### config.mk
export PLATFORM = asap7
export DESIGN_NAME = wb_write_arbiter
export DESIGN_NICKNAME = d
export VERILOG_FILES = /design/src/rtl/wb_write_arbiter.sv
export SDC_FILE = /design/constraint.sdc
export NUM_CORES = 1
export LEC_CHECK = 0
export BUFFER_PORTS_ARGS = -buffer_cell BUFx2_ASAP7_75t_R
export CAP_MARGIN = 15
export CORE_AREA = 0.8 0.8 25.6 25.8
export CORNER = TC
export DETAILED_ROUTE_END_ITERATION = 6
export DIE_AREA = 0 0 26.4 26.6
export GPL_ROUTABILITY_DRIVEN = 0
export PLACE_DENSITY_LB_ADDON = 0.1
export SKIP_CTS_REPAIR_TIMING = 1
export SLEW_MARGIN = 20
export SYNTH_ARGS = -nofsm -noshare
export SYNTH_HDL_FRONTEND = slang
export SYNTH_SLANG_ARGS = --single-unit
### constraint.sdc
# times in ps, capacitances in fF
create_clock -name clk -period 560 [get_ports clk]
set_input_delay 56 -clock clk [delete_from_list [all_inputs] [get_ports clk]]
set_output_delay 56 -clock clk [all_outputs]
set_load 5 [all_outputs]
### src/rtl/wb_write_arbiter.sv
// wb_write_arbiter
//   Serialises up to two writeback register writes per cycle onto the single
//   register-file write port, in program order. Writes that cannot issue this
//   cycle are held in a small FIFO of DEPTH entries. The pipeline is stalled
//   via halt_out when the FIFO is nearly full, and decode can forward values
//   that are still waiting to be written through the lookup port.
//
// Ports
//   clk, rst            clock; asynchronous active-high reset
//   we1/tgt1/data1      write request, port 1 (older in program order)
//   we2/tgt2/data2      write request, port 2 (younger in program order)
//   halt_out            stall request; requests are ignored while high
//   rf_we/rf_tgt/rf_data registered register-file write port
//   count               registered number of buffered entries
//   lk_tgt              lookup register number
//   lk_hit/lk_data      combinational lookup result (youngest pending value)
//
// Handshake: a request on port N is accepted in a cycle when weN=1, tgtN!=0
// and halt_out=0 at the rising edge; there is no per-port ready, halt_out is
// the only backpressure and an accepted request is never dropped.
module wb_write_arbiter #(
  parameter int DEPTH = 4,
  localparam int CW = $clog2(DEPTH) + 1
) (
  input  logic          clk,
  input  logic          rst,
  input  logic          we1,
  input  logic [4:0]    tgt1,
  input  logic [31:0]   data1,
  input  logic          we2,
  input  logic [4:0]    tgt2,
  input  logic [31:0]   data2,
  output logic          halt_out,
  output logic          rf_we,
  output logic [4:0]    rf_tgt,
  output logic [31:0]   rf_data,
  output logic [CW-1:0] count,
  input  logic [4:0]    lk_tgt,
  output logic          lk_hit,
  output logic [31:0]   lk_data
);

  localparam int PW = $clog2(DEPTH);

  logic [4:0]    ent_tgt_q  [DEPTH];
  logic [31:0]   ent_data_q [DEPTH];
  logic [PW-1:0] rd_ptr_q, rd_ptr_d;
  logic [PW-1:0] wr_ptr_q, wr_ptr_d;
  logic [CW-1:0] count_q, count_d;
  logic          rf_we_q;
  logic [4:0]    rf_tgt_q;
  logic [31:0]   rf_data_q;

  logic          v1, v2, keep1, pop;
  logic          issue_en;
  logic [4:0]    issue_tgt;
  logic [31:0]   issue_data;
  logic          push0_en, push1_en;
  logic [4:0]    push0_tgt, push1_tgt;
  logic [31:0]   push0_data, push1_data;
  logic [PW-1:0] wr_ptr_p1;

  assign halt_out = (count_q >= CW'(DEPTH - 1));

  always_comb begin
    v1    = we1 && !halt_out && (tgt1 != 5'd0);
    v2    = we2 && !halt_out && (tgt2 != 5'd0);
    // Same target on both ports: port 2 is younger, so port 1 is redundant.
    keep1 = v1 && !(v2 && (tgt1 == tgt2));
    pop   = (count_q != '0);

    // Oldest candidate issues: FIFO head, else port 1, else port 2.
    issue_en   = pop || keep1 || v2;
    issue_tgt  = tgt2;
    issue_data = data2;
    if (pop) begin
      issue_tgt  = ent_tgt_q[rd_ptr_q];
      issue_data = ent_data_q[rd_ptr_q];
    end else if (keep1) begin
      issue_tgt  = tgt1;
      issue_data = data1;
    end

    // Everything that did not issue is appended in program order.
    push0_en   = 1'b0;
    push0_tgt  = tgt2;
    push0_data = data2;
    push1_en   = 1'b0;
    push1_tgt  = tgt2;
    push1_data = data2;
    if (pop) begin
      if (keep1) begin
        push0_en   = 1'b1;
        push0_tgt  = tgt1;
        push0_data = data1;
        push1_en   = v2;
      end else begin
        push0_en = v2;
      end
    end else begin
      push0_en = keep1 && v2;
    end

    wr_ptr_p1 = wr_ptr_q + PW'(1);
    wr_ptr_d  = wr_ptr_q + PW'(push0_en) + PW'(push1_en);
    rd_ptr_d  = rd_ptr_q + PW'(pop);
    count_d   = count_q + CW'(push0_en) + CW'(push1_en) - CW'(pop);
  end

  always_ff @(posedge clk or posedge rst) begin
    if (rst) begin
      rd_ptr_q  <= '0;
      wr_ptr_q  <= '0;
      count_q   <= '0;
      rf_we_q   <= 1'b0;
      rf_tgt_q  <= 5'd0;
      rf_data_q <= 32'd0;
    end else begin
      rd_ptr_q <= rd_ptr_d;
      wr_ptr_q <= wr_ptr_d;
      count_q  <= count_d;
      rf_we_q  <= issue_en;
      if (issue_en) begin
        rf_tgt_q  <= issue_tgt;
        rf_data_q <= issue_data;
      end
    end
  end

  // Entry storage needs no reset: validity is tracked by the pointers/count.
  always_ff @(posedge clk) begin
    if (push0_en) begin
      ent_tgt_q[wr_ptr_q]  <= push0_tgt;
      ent_data_q[wr_ptr_q] <= push0_data;
    end
    if (push1_en) begin
      ent_tgt_q[wr_ptr_p1]  <= push1_tgt;
      ent_data_q[wr_ptr_p1] <= push1_data;
    end
  end

  // Lookup scans oldest to youngest so the youngest match overwrites; the
  // rf output register is the oldest pending write.
  always_comb begin
    lk_hit  = 1'b0;
    lk_data = 32'd0;
    if (rf_we_q && (rf_tgt_q == lk_tgt)) begin
      lk_hit  = 1'b1;
      lk_data = rf_data_q;
    end
    for (int i = 0; i < DEPTH; i++) begin
      if ((CW'(i) < count_q) && (ent_tgt_q[rd_ptr_q + PW'(i)] == lk_tgt)) begin
        lk_hit  = 1'b1;
        lk_data = ent_data_q[rd_ptr_q + PW'(i)];
      end
    end
    if (lk_tgt == 5'd0) begin
      lk_hit  = 1'b0;
      lk_data = 32'd0;
    end
  end

  assign rf_we   = rf_we_q;
  assign rf_tgt  = rf_tgt_q;
  assign rf_data = rf_data_q;
  assign count   = count_q;

endmodule
* After elaboration in Yosys (flattened, before gate mapping) *
Memories as Yosys holds them, arrays and structs flattened.
Index checks and enable logic that the tools add are counted.

cells by class
  add/subtract/negate cells = 10
  magnitude comparators = 5
  equality and inequality tests = 6
  mux-type cells = 26
  reductions and logical operators = 20

operators with widths
  operator             number
  $mux 32              9
  $eq 5x5->1           6
  $mux 5               3
  $mux 1               14
  $logic_and 1x1->1    12
  $reduce_bool 5->1    2
  $add 2x1->2          3
  $add 3x1->3          2
  $lt 1x3->1 const A   2
  $lt 2x3->1 const A   2
  $logic_not 5->1      1
  $add 2x1->2 const B  2
  $add 2x2->2 const B  2
  $ge 3x2->1 const B   1
  $reduce_bool 3->1    1
  $sub 3x1->3          1
  $logic_not 1->1      2
  $logic_or 1x1->1     2

storage, ports and cells
  register bits = 45
  bits in writable memories = 148
  bits of input ports = 83
  output and inout bits = 75
  logic and storage cells = 75
  memories = 2

memory list
  memory      words  bits a word  read ports  clocked after memory_dff  wr ports  RTL line  text
  ent_data_q  4      32           4           0                         2         46        logic [31:0] ent_data_q [DEPTH];
  ent_tgt_q   4      5            4           0                         2         45        logic [4:0] ent_tgt_q [DEPTH];

* Depth between registers and ports, before layout *
Gate-level depths: netlist (run 1).

  word-level depth = 12
  depth in mapped cells = 13
  depth with buffers taken out = 9

* Worst setup path before layout (run 1) *
OpenSTA, ideal clock, no wires.

  path type = reg2out
  start point = reg rd_ptr_q[0]
  end point = out lk_data[30]
  arrival = 395.3 ps
  path slack = 108.7 ps
  stages on the path, launching flop included = 12
  cell sequence = DFFASRHQNx1 BUFx2 BUFx3 NAND2x1 OA21x2 AO21x1 XNOR2x2 OR4x1 BUFx4f AND3x1 OA211x2 OA21x2

between the ends
  word-level cells in the longest chain between the ends = 8

ends and longest elaborated chain
  item                                                    RTL line  text
  from (decl)                                             47        logic [PW-1:0] rd_ptr_q, rd_ptr_d;
  from (signal assigned)                                  119       rd_ptr_q <= rd_ptr_d;
  $add 2x1->2 / $mem_v2 4x5 (equally long branches)       --
  $mem_v2 4x5 / $eq 5x5->1 (equally long branches)        --
  $eq 5x5->1 / $logic_and 1x1->1 (equally long branches)  152       if ((CW'(i) < count_q) && (ent_tgt_q[rd_ptr_q + PW'(i)] == lk_tgt)) begin
  $logic_and 1x1->1 / $mux 32 (equally long branches)     152
  $mux 32 (2 in series)                                   152
  $mux 32 (*)                                             152
  $mux 32 (*)                                             157       if (lk_tgt == 5'd0) begin
  to (decl)                                               40        output logic [31:0] lk_data

Mark *: on every way between the ends. The rest lies on a longest branch, timed or not.

* Worst setup path after layout (run 1) *
  start point = reg rd_ptr_q[0]
  end point = out lk_data[25]

Same word-level chain as after synthesis.

==> key figures, run 1 <==
Run status
  • Outcome: finished with violations
  • Failing checks: setup timing

Synth
  • Commonest cells in the netlist: AO21x1 (371), AND2x2 (242), BUFx2 (155)
  • Top post-synthesis cells by area: DFFHQNx1 (18%), AO21x1 (13%), AND2x2 (8.7%)
  • Register bit total from synthesis: 193
  • Cell type with the largest total area after synthesis: DFFHQNx1
  • Ys flop type: DFFHQNx1
  • Register area share after synthesis: 0.248
  • Warnings, synthesis: 1
  • Ys async rst share: 0.233
  • Synth top area share: 0.177
  • Mean Syn Cell Area: 0.115 um^2
  • Mapped Cells: 2112
  • Netlist cell types: 42
  • Most common cell in the synthesized netlist: AO21x1
  • Post-Syn Area: 243 um^2

Detailed routing
  • DRT Wirelength: 8180 um
  • Routed len/inst: 3.38 um
  • Via-per-instance ratio: 8.87
  • M4 wire length: 820 um
  • Starting DRT DRC Count: 619
  • Drt first pass iters: 4
  • M2 WL: 3120 um
  • ANT nets after route: 0
  • DRC: 0
  • M3 wire length: 4080 um
  • Vias: 21500

Timing
  • Slew headroom: 0.291
  • Setup Viol. Count Final: 33
  • Worst Tran Pin Value: 227 ps
  • Fmax: 1710 MHz
  • Max Slew Vio Count: 0
  • RSZ-0062 raised after global routing: true
  • Final WS setup: -23.9 ps
  • Final period util: 1.04
  • Hold Violations, Final: 0
  • Clock Skew: 8.60 ps
  • Final min period: 584 ps

Floorplanning
  • CORE AREA: 616 um^2
  • Num rows: 92
  • Die extent in x: 26.4 um
  • Initial Utilization: 0.395
  • Die Y-Extent: 26.6 um
  • Die area: 702 um^2
  • Num ports: 158

Placement
  • Setup WS pre-CTS: 36.0 ps
  • Placed Cells: 2351
  • IO Port Bufs: 157
  • Post-DP HPWL: 4800 um

Worst setup path
  • Worst setup SP type: flop
  • Critical path type: reg -> out
  • WP data required: 504 ps
  • CP Max Fanout: 6
  • Critical path arrival: 528 ps
  • Worst Setup End Kind: output port

Layout
  • Diode count: 0
  • Share of cells above drive strength 1: 0.375
  • Post-Layout Cell Count: 2423
  • Area grow syn2layout: 10.4%
  • Fill cell count: 3324
  • Post-layout util: 0.436
  • NumNets Final: 2310

CTS
  • Total CTS buffers: 17
  • Clk root buf: BUFx8
  • Worst-Skew Late Latency: 86 ps
  • CTS Sinks: 193
  • H-tree depth: 4
  • Max Buffers Root-to-Sink: 2
  • TritonCTS clock tree: built
  • Worst-path clk slew: 14 ps

GRT
  • Largest net degree at the start of global routing: 124
  • Total Routing Usage GR: 0.131
  • Remaining global-route overflow: 0
  • First-pass GRT wire length: 11100 um
  • Vias in the first global route: 17900

Power and ir drop
  • Lkg Pwr: 234 nW
  • PwrDens: 17600 nW/um^2
  • Worst ir drop on vdd: 6.79 mV

Min path
  • Hold WC Path Type: in -> reg

Job
  • Max_cap viols: 0
## per-stage QoR
stage                     setup TNS, ps  hold slack [ps]  total power (W)  instance area (um^2)
after floorplan                       0             51.4          0.00373                   245
after global placement                0             52.9          0.00411                   252
after detailed placement              0             52.9          0.00412                   252
after CTS                         -1478            -1.10          0.00454                   259
after global routing               -975            0.218          0.00489                   269
final                              -556             5.98          0.00474                   269
## flip-flops by register name, summed over array words and instances (netlist names)
register / flops
count: 3
ent_data_q: 128
ent_tgt_q: 20
rd_ptr_q: 2
rf_data: 32
rf_tgt: 5
rf_we: 1
wr_ptr_q: 2
## path summary, 6_finish.rpt
| kind | start | to | depth (start not counted) | slack (ps) |
|---|---|---|---|---|
| max | rd_ptr_q[0] | lk_data[25] | 13 | -24 |
| min | data2[0] | ent_data_q[2][0] | 2 | 6 |
| max reg2reg | count[1] | ent_tgt_q[3][3] | 9 | 50 |
| min reg2reg | ent_data_q[3][25] | ent_data_q[3][25] | 1 | 53 |
| max in group asynchronous | rst | rf_data[8] | 3 | 475 |
| min in group asynchronous | rst | rf_data[28] | 3 | 20 |
## cell families (layout without fill, tap and decap cells)
group / count (synthesis) / after routing / synth area share
adders and majority gates: 2 / 2 / 0.00138
and+or+nand+nor: 639 / 639 / 0.233
other: 1 / 45 / 0.000180
buffers and inverters: 337 / 420 / 0.0904
DFF: 193 / 193 / 0.248
xor gates and xnor gates: 17 / 17 / 0.0112
AOI/OAI and AO/OA: 923 / 923 / 0.416
## cells in the final DEF (no fill, tap or decap), types with 3 or more instances in the layout
master	count
BUFx2	132
NOR2x1	143
NAND2x1	120
BUFx3	63
NOR2x2	3
NAND2x2	5
BUFx4f	7
AO22x1	6
DFFASRHQNx1	45
OR5x1	5
AOI22x1	3
OAI21x1	12
XNOR2x2	12
AO21x1	370
AND2x2	241
OR4x1	6
BUFx10	9
XOR2x2	5
BUFx12f	11
OA211x2	121
AOI221x1	29
AOI211x1	7
AOI21x1	150
AO211x2	6
OAI22x1	3
BUFx6f	25
INVx1	133
BUFx16f	22
AND3x1	50
AO221x1	75
TIEHIx1	45
INVx3	4
DFFHQNx1	148
OA21x2	135
OR2x2	14
NAND3x1	4
OR3x1	39
## worst max-delay path, cell delays in order, from the launching register on
cell and delay, ps:
DFFASRHQNx1 70, BUFx6f 30, BUFx12f 23, NAND2x2 8
OA211x2 45, OR3x1 31, AO22x2 28, OR4x1 45
BUFx10 31, BUFx12f 21, AND3x1 18, OA211x2 33
OA21x2 28, BUFx6f 21
## where the power goes
group | leakage [nW] | total (W) | internal [W] | switching, W
clock | 10.6 | 0.000424 | 0.000244 | 0.000180
sequential | 41.9 | 0.00101 | 0.000810 | 0.000199
combinational | 182 | 0.00330 | 0.00160 | 0.00170
total | 234 | 0.00474 | 0.00266 | 0.00208
## layer usage
layer / track usage / vias up / part of all wire
M3: 0.276 / 1545 / 0.50
M7: 0 / - / 0.00024
M2: 0.310 / 12200 / 0.38
M1: - / 7613 / -
M4: 0.0260 / 168 / 0.10
M5: 0.0227 / 6 / 0.019
M6: 0 / 2 / 0.00012
## final cells by class
cell class	count	area (um^2)	area share
repair inverters	2	0.146	0.000543
tie cells	45	1.97	0.00733
multi-input cells	1581	161	0.601
flip-flops and latches	193	60.2	0.224
inverters	136	6.15	0.0229
clock buffers	26	6.49	0.0242
clock inverters	6	0.525	0.00195
well taps	184	5.37	0.0200
repair buffers	250	26.2	0.0977
(Power assumes the default switching activity.)
==> run 2: changes to the inputs <==
--- a/config.mk
+++ b/config.mk
@@ -7,10 +7,10 @@
 export LEC_CHECK = 0
 export BUFFER_PORTS_ARGS = -buffer_cell BUFx2_ASAP7_75t_R
 export CAP_MARGIN = 15
-export CORE_AREA = 0.8 0.8 25.6 25.8
+export CORE_AREA = 0.8 0.8 23.7 23.9
 export CORNER = TC
 export DETAILED_ROUTE_END_ITERATION = 6
-export DIE_AREA = 0 0 26.4 26.6
+export DIE_AREA = 0 0 24.5 24.7
 export GPL_ROUTABILITY_DRIVEN = 0
 export PLACE_DENSITY_LB_ADDON = 0.1
 export SKIP_CTS_REPAIR_TIMING = 1
==> key figures, run 2 (synthesis results as in run 1) <==
Run status
  • Outcome: finished with violations
  • Failing checks: setup timing

Detailed routing
  • M3 wire length: 3580 um
  • M2 WL: 2810 um
  • Vias: 20900
  • ANT nets after route: 0
  • DRC: 0
  • Starting DRT DRC Count: 538
  • Routed len/inst: 3.07 um
  • DRT Wirelength: 7360 um
  • M4 wire length: 848 um
  • Drt first pass iters: 5
  • Via-per-instance ratio: 8.71
  • Top Layer Used: M6

Worst setup path
  • CP delay by family, top: simple AND/OR/NAND/NOR gates
  • Worst-path cell chain: BUFx3 -> BUFx12f -> NOR2x2 -> OA211x2 -> AO21x1 -> OR5x1 -> OR4x2 -> AND4x2 -> BUFx6f -> AO21x1 -> OA21x2 -> BUFx6f
  • Worst Setup End Kind: output port
  • CP max-delay cell: DFFASRHQNx1
  • CP Max Fanout: 6
  • Critical path arrival: 526 ps
  • CP max stage delay: 70 ps
  • Critical path type: reg -> out
  • WP data required: 504 ps
  • Worst setup SP type: flop
  • CP Buf/Inv Count: 4

Layout
  • Most common cell after layout, fill and taps aside: AO21x1
  • Post-layout util: 0.508
  • Share of cells above drive strength 1: 0.369
  • Area grow syn2layout: 9.42%
  • Max reg flops: 128
  • NumNets Final: 2299
  • Diode count: 0
  • Most flop-heavy register: ent_data_q
  • Most frequent cells in the layout: AO21x1 (371), AND2x2 (241), AOI21x1 (150)

CTS
  • TritonCTS clock tree: built
  • Total CTS buffers: 17
  • Max Buffers Root-to-Sink: 2
  • Worst-Skew Late Latency: 84 ps
  • H-tree depth: 4
  • CTS Sinks: 193
  • Clk root buf: BUFx8
  • Worst-path clk slew: 15 ps

Power and ir drop
  • Worst ir drop on vdd: 5.84 mV
  • PwrDens: 17700 nW/um^2
  • NetSw: 0.00204 W
  • Combinational Power Share: 0.682
  • Clock Power Share: 0.104
  • Cell Int Power: 0.00266 W
  • Flop pwr share: 0.214
  • Switching share of total power: 0.433
  • Lkg Pwr: 228 nW
  • Post-layout power: 0.00470 W

Floorplanning
  • Num ports: 158
  • Die Y-Extent: 24.7 um
  • CORE AREA: 524 um^2
  • Num rows: 85
  • Initial Utilization: 0.464
  • Die extent in x: 24.5 um
  • Die area: 605 um^2

Timing
  • Worst Tran Pin Value: 208 ps
  • Setup Viol. Count Final: 32
  • Hold Violations, Final: 0
  • RSZ-0062 raised after global routing: true
  • Clock Skew: 8.38 ps
  • Final min period: 582 ps
  • Final period util: 1.04
  • Max Slew Vio Count: 0
  • Fmax: 1720 MHz
  • Slew headroom: 0.349
  • Final WS setup: -22.0 ps

Placement
  • Post-DP HPWL: 4600 um
  • IO Port Bufs: 157

GRT
  • Remaining global-route overflow: 0
  • Total Routing Usage GR: 0.143
  • First-pass GRT wire length: 10500 um
  • Largest net degree at the start of global routing: 153
  • Vias in the first global route: 17900

Min path
  • Hold WC Path Type: in -> reg

Job
  • Max_cap viols: 0
## run 2: layout make-up
type	instances	area, um^2
inverter	136	6.07
sequential	193	60.2
multi-input combinational	1581	161
timing repair inverter	1	0.0583
clock buffer	24	7.55
tap	170	4.96
fill	2856	258
clock inverter	8	1.27
timing repair buffer	240	22.8
tie	45	1.97
## run 2: layer usage
layer,GRT usage,vias up
M7,0,-
M6,0,0
M5,0.0230,2
M4,0.0358,141
M3,0.291,1467
M2,0.342,11700
M1,-,7591
## run 2: per-stage QoR
stage	setup TNS [ps]	area [um^2]	setup slack (ps)	instances	hold WS [ps]
after floorplan	0	245	109	2156	51.4
final	-592	266	-22.0	2398	6.80
after detailed placement	0	252	32.6	2338	52.8
after global routing	-1014	266	-34.2	2398	0.983
after CTS	-1682	261	-59.1	2370	1.61
after global placement	0	252	38.6	2338	52.7
## run 2: final timing paths
| kind | cells past startpoint | slack [ps] | from | endpoint |
|---|---|---|---|---|
| worst max-delay path | 12 | -22 | rd_ptr_q[1] | lk_data[1] |
| worst min-delay path | 2 | 7 | data2[12] | ent_data_q[2][12] |
| worst max register to register | 10 | 76 | count[2] | ent_tgt_q[1][3] |
| worst min register to register | 1 | 52 | ent_data_q[3][30] | ent_data_q[3][30] |
| max in group asynchronous | 3 | 483 | rst | rf_data[6] |
| min in group asynchronous | 3 | 21 | rst | rf_data[28] |
## run 2: power groups by stage
stage          clock [W]  sequential, W  combinational (W)
2_1_floorplan          0       0.000986            0.00274
3_3_place_gp           0        0.00102            0.00307
3_5_place_dp           0        0.00102            0.00309
4_1_cts         0.000493        0.00100            0.00310
5_1_grt         0.000505        0.00102            0.00333
6_report        0.000490        0.00101            0.00321
==> run 3: changes to the inputs <==
--- a/config.mk
+++ b/config.mk
@@ -12,6 +12,7 @@
 export DETAILED_ROUTE_END_ITERATION = 6
 export DIE_AREA = 0 0 24.5 24.7
 export GPL_ROUTABILITY_DRIVEN = 0
+export GPL_TIMING_DRIVEN = 0
 export PLACE_DENSITY_LB_ADDON = 0.1
 export SKIP_CTS_REPAIR_TIMING = 1
 export SLEW_MARGIN = 20
==> key figures, run 3 (synthesis results as in run 1) <==
Layout
  • Post-Layout Cell Count: 2535
  • Most frequent cells in the layout: AO21x1 (370), BUFx2 (269), AND2x2 (241)
  • Diode count: 0
  • Max reg flops: 128
  • Share of cells above drive strength 1: 0.406
  • Most flop-heavy register: ent_data_q
  • NumNets Final: 2436
  • Most common cell after layout, fill and taps aside: AO21x1
  • Final instance area: 274 um^2
  • Area grow syn2layout: 12.9%

GRT
  • First-pass GRT wire length: 12400 um
  • M4 Resource Use GR: 0.0532
  • Remaining global-route overflow: 0
  • Largest net degree at the start of global routing: 19
  • GR peak layer: M2
  • Vias in the first global route: 19400
  • M2 global-route usage: 0.406
  • M3 GRT Util: 0.352
  • Total Routing Usage GR: 0.176

Timing
  • Final period util: 1.07
  • Max Slew Vio Count: 0
  • Slew headroom: 0.671
  • Hold Violations, Final: 0
  • Fmax: 1670 MHz
  • Final WS setup: -38.9 ps
  • Setup TNS: -932 ps
  • Worst Tran Pin Value: 105 ps
  • Final hold slack: 2.71 ps
  • Clock Skew: 10.1 ps
  • Setup Viol. Count Final: 33
  • Final min period: 599 ps
  • RSZ-0062 raised after global routing: true

Worst setup path
  • CP delay by family, top: buffers and inverters
  • CP Buf/Inv Count: 5
  • CP max-delay cell: OR4x2
  • CP max stage delay: 74 ps
  • Worst-path cell chain: BUFx3 -> BUFx6f -> BUFx12f -> OA211x2 -> OR3x1 -> AO22x2 -> OR4x2 -> BUFx6f -> AND3x1 -> OA211x2 -> OA21x2 -> BUFx6f
  • CP Max Fanout: 10
  • Critical path type: reg -> out
  • Worst Setup End Kind: output port
  • WP data required: 504 ps
  • Worst setup SP type: flop
  • CP dominant cell by count: BUFx6f
  • Critical path arrival: 543 ps

CTS
  • Worst-path clk slew: 16 ps
  • H-tree depth: 4
  • CTS Sinks: 193
  • Worst-Skew Late Latency: 89 ps
  • TritonCTS clock tree: built
  • Total CTS buffers: 17
  • Max Buffers Root-to-Sink: 2
  • Clk root buf: BUFx8

Detailed routing
  • Starting DRT DRC Count: 650
  • Via-per-instance ratio: 8.97
  • DRT Wirelength: 9050 um
  • Vias: 22700
  • ANT nets after route: 0
  • Routed len/inst: 3.57 um
  • DRC: 0
  • Drt first pass iters: 6

Power and ir drop
  • PwrDens: 17700 nW/um^2
  • Worst ir drop on vdd: 4.92 mV
  • Lkg Pwr: 238 nW

Min path
  • Hold WC Path Type: in -> reg

Floorplanning
  • Initial Utilization: 0.464
  • Die area: 605 um^2
  • Num ports: 158
  • CORE AREA: 524 um^2
  • Die Y-Extent: 24.7 um
  • Num rows: 85
  • Die extent in x: 24.5 um

Run status
  • Failing checks: setup timing
  • Outcome: finished with violations

Placement
  • Setup WS pre-CTS: 37.1 ps
  • IO Port Bufs: 153
  • Placed Cells: 2481
  • Post-DP HPWL: 6510 um
  • Placed Instance Area: 262 um^2

Job
  • Max_cap viols: 0
==> run 3: cell types whose count changed in the layout (fill, tap and decap cells not counted), moves of 3 or more <==
cell	change
BUFx4f	+6
BUFx6f	-7
BUFx24	-5
BUFx2	+143
INVx5	-3
==> run 3: final cells by class <==
type | instances | area (um^2)
clock buffer | 21 | 5.86
clock inverter | 11 | 1.78
buffer | 201 | 17.7
multi-input combinational | 1581 | 161
sequential | 193 | 60.2
timing repair buffer | 177 | 14.8
tie | 45 | 1.97
tap | 170 | 4.96
inverter | 136 | 6.01
fill | 3011 | 250
==> run 3: power by group <==
| group | switching (W) | internal [W] |
|---|---|---|
| registers | 0.000200 | 0.000810 |
| logic | 0.00182 | 0.00162 |
| clock network | 0.000192 | 0.000233 |
| total | 0.00221 | 0.00266 |
==> run 3: final timing paths <==
path / from / to / slack, ps / depth (start not counted)
max: rd_ptr_q[0] / lk_data[30] / -39 / 12
min: data2[8] / ent_data_q[0][8] / 3 / 2
max reg2reg: count[1] / ent_data_q[1][16] / 87 / 11
min reg2reg: ent_data_q[3][3] / ent_data_q[3][3] / 54 / 1
max in group asynchronous: rst / rf_data[8] / 473 / 4
min in group asynchronous: rst / rf_data[29] / 4 / 3
==> run 3: metrics by stage <==
stage,total power (W),util
final,0.00487,0.524
after CTS,0.00474,0.514
after floorplan,0.00373,-
after global routing,0.00499,0.524
after detailed placement,0.00432,0.499
after global placement,0.00429,0.498
==> run 3: metal layers <==
layer | wire length (um) | part of all wire | vias to the layer above
M1 | - | - | 7865
M7 | 1 | 0.00011 | -
M3 | 4290 | 0.47 | 2148
M6 | 2 | 0.00022 | 2
M2 | 3150 | 0.35 | 12500
M5 | 308 | 0.034 | 6
M4 | 1290 | 0.14 | 237
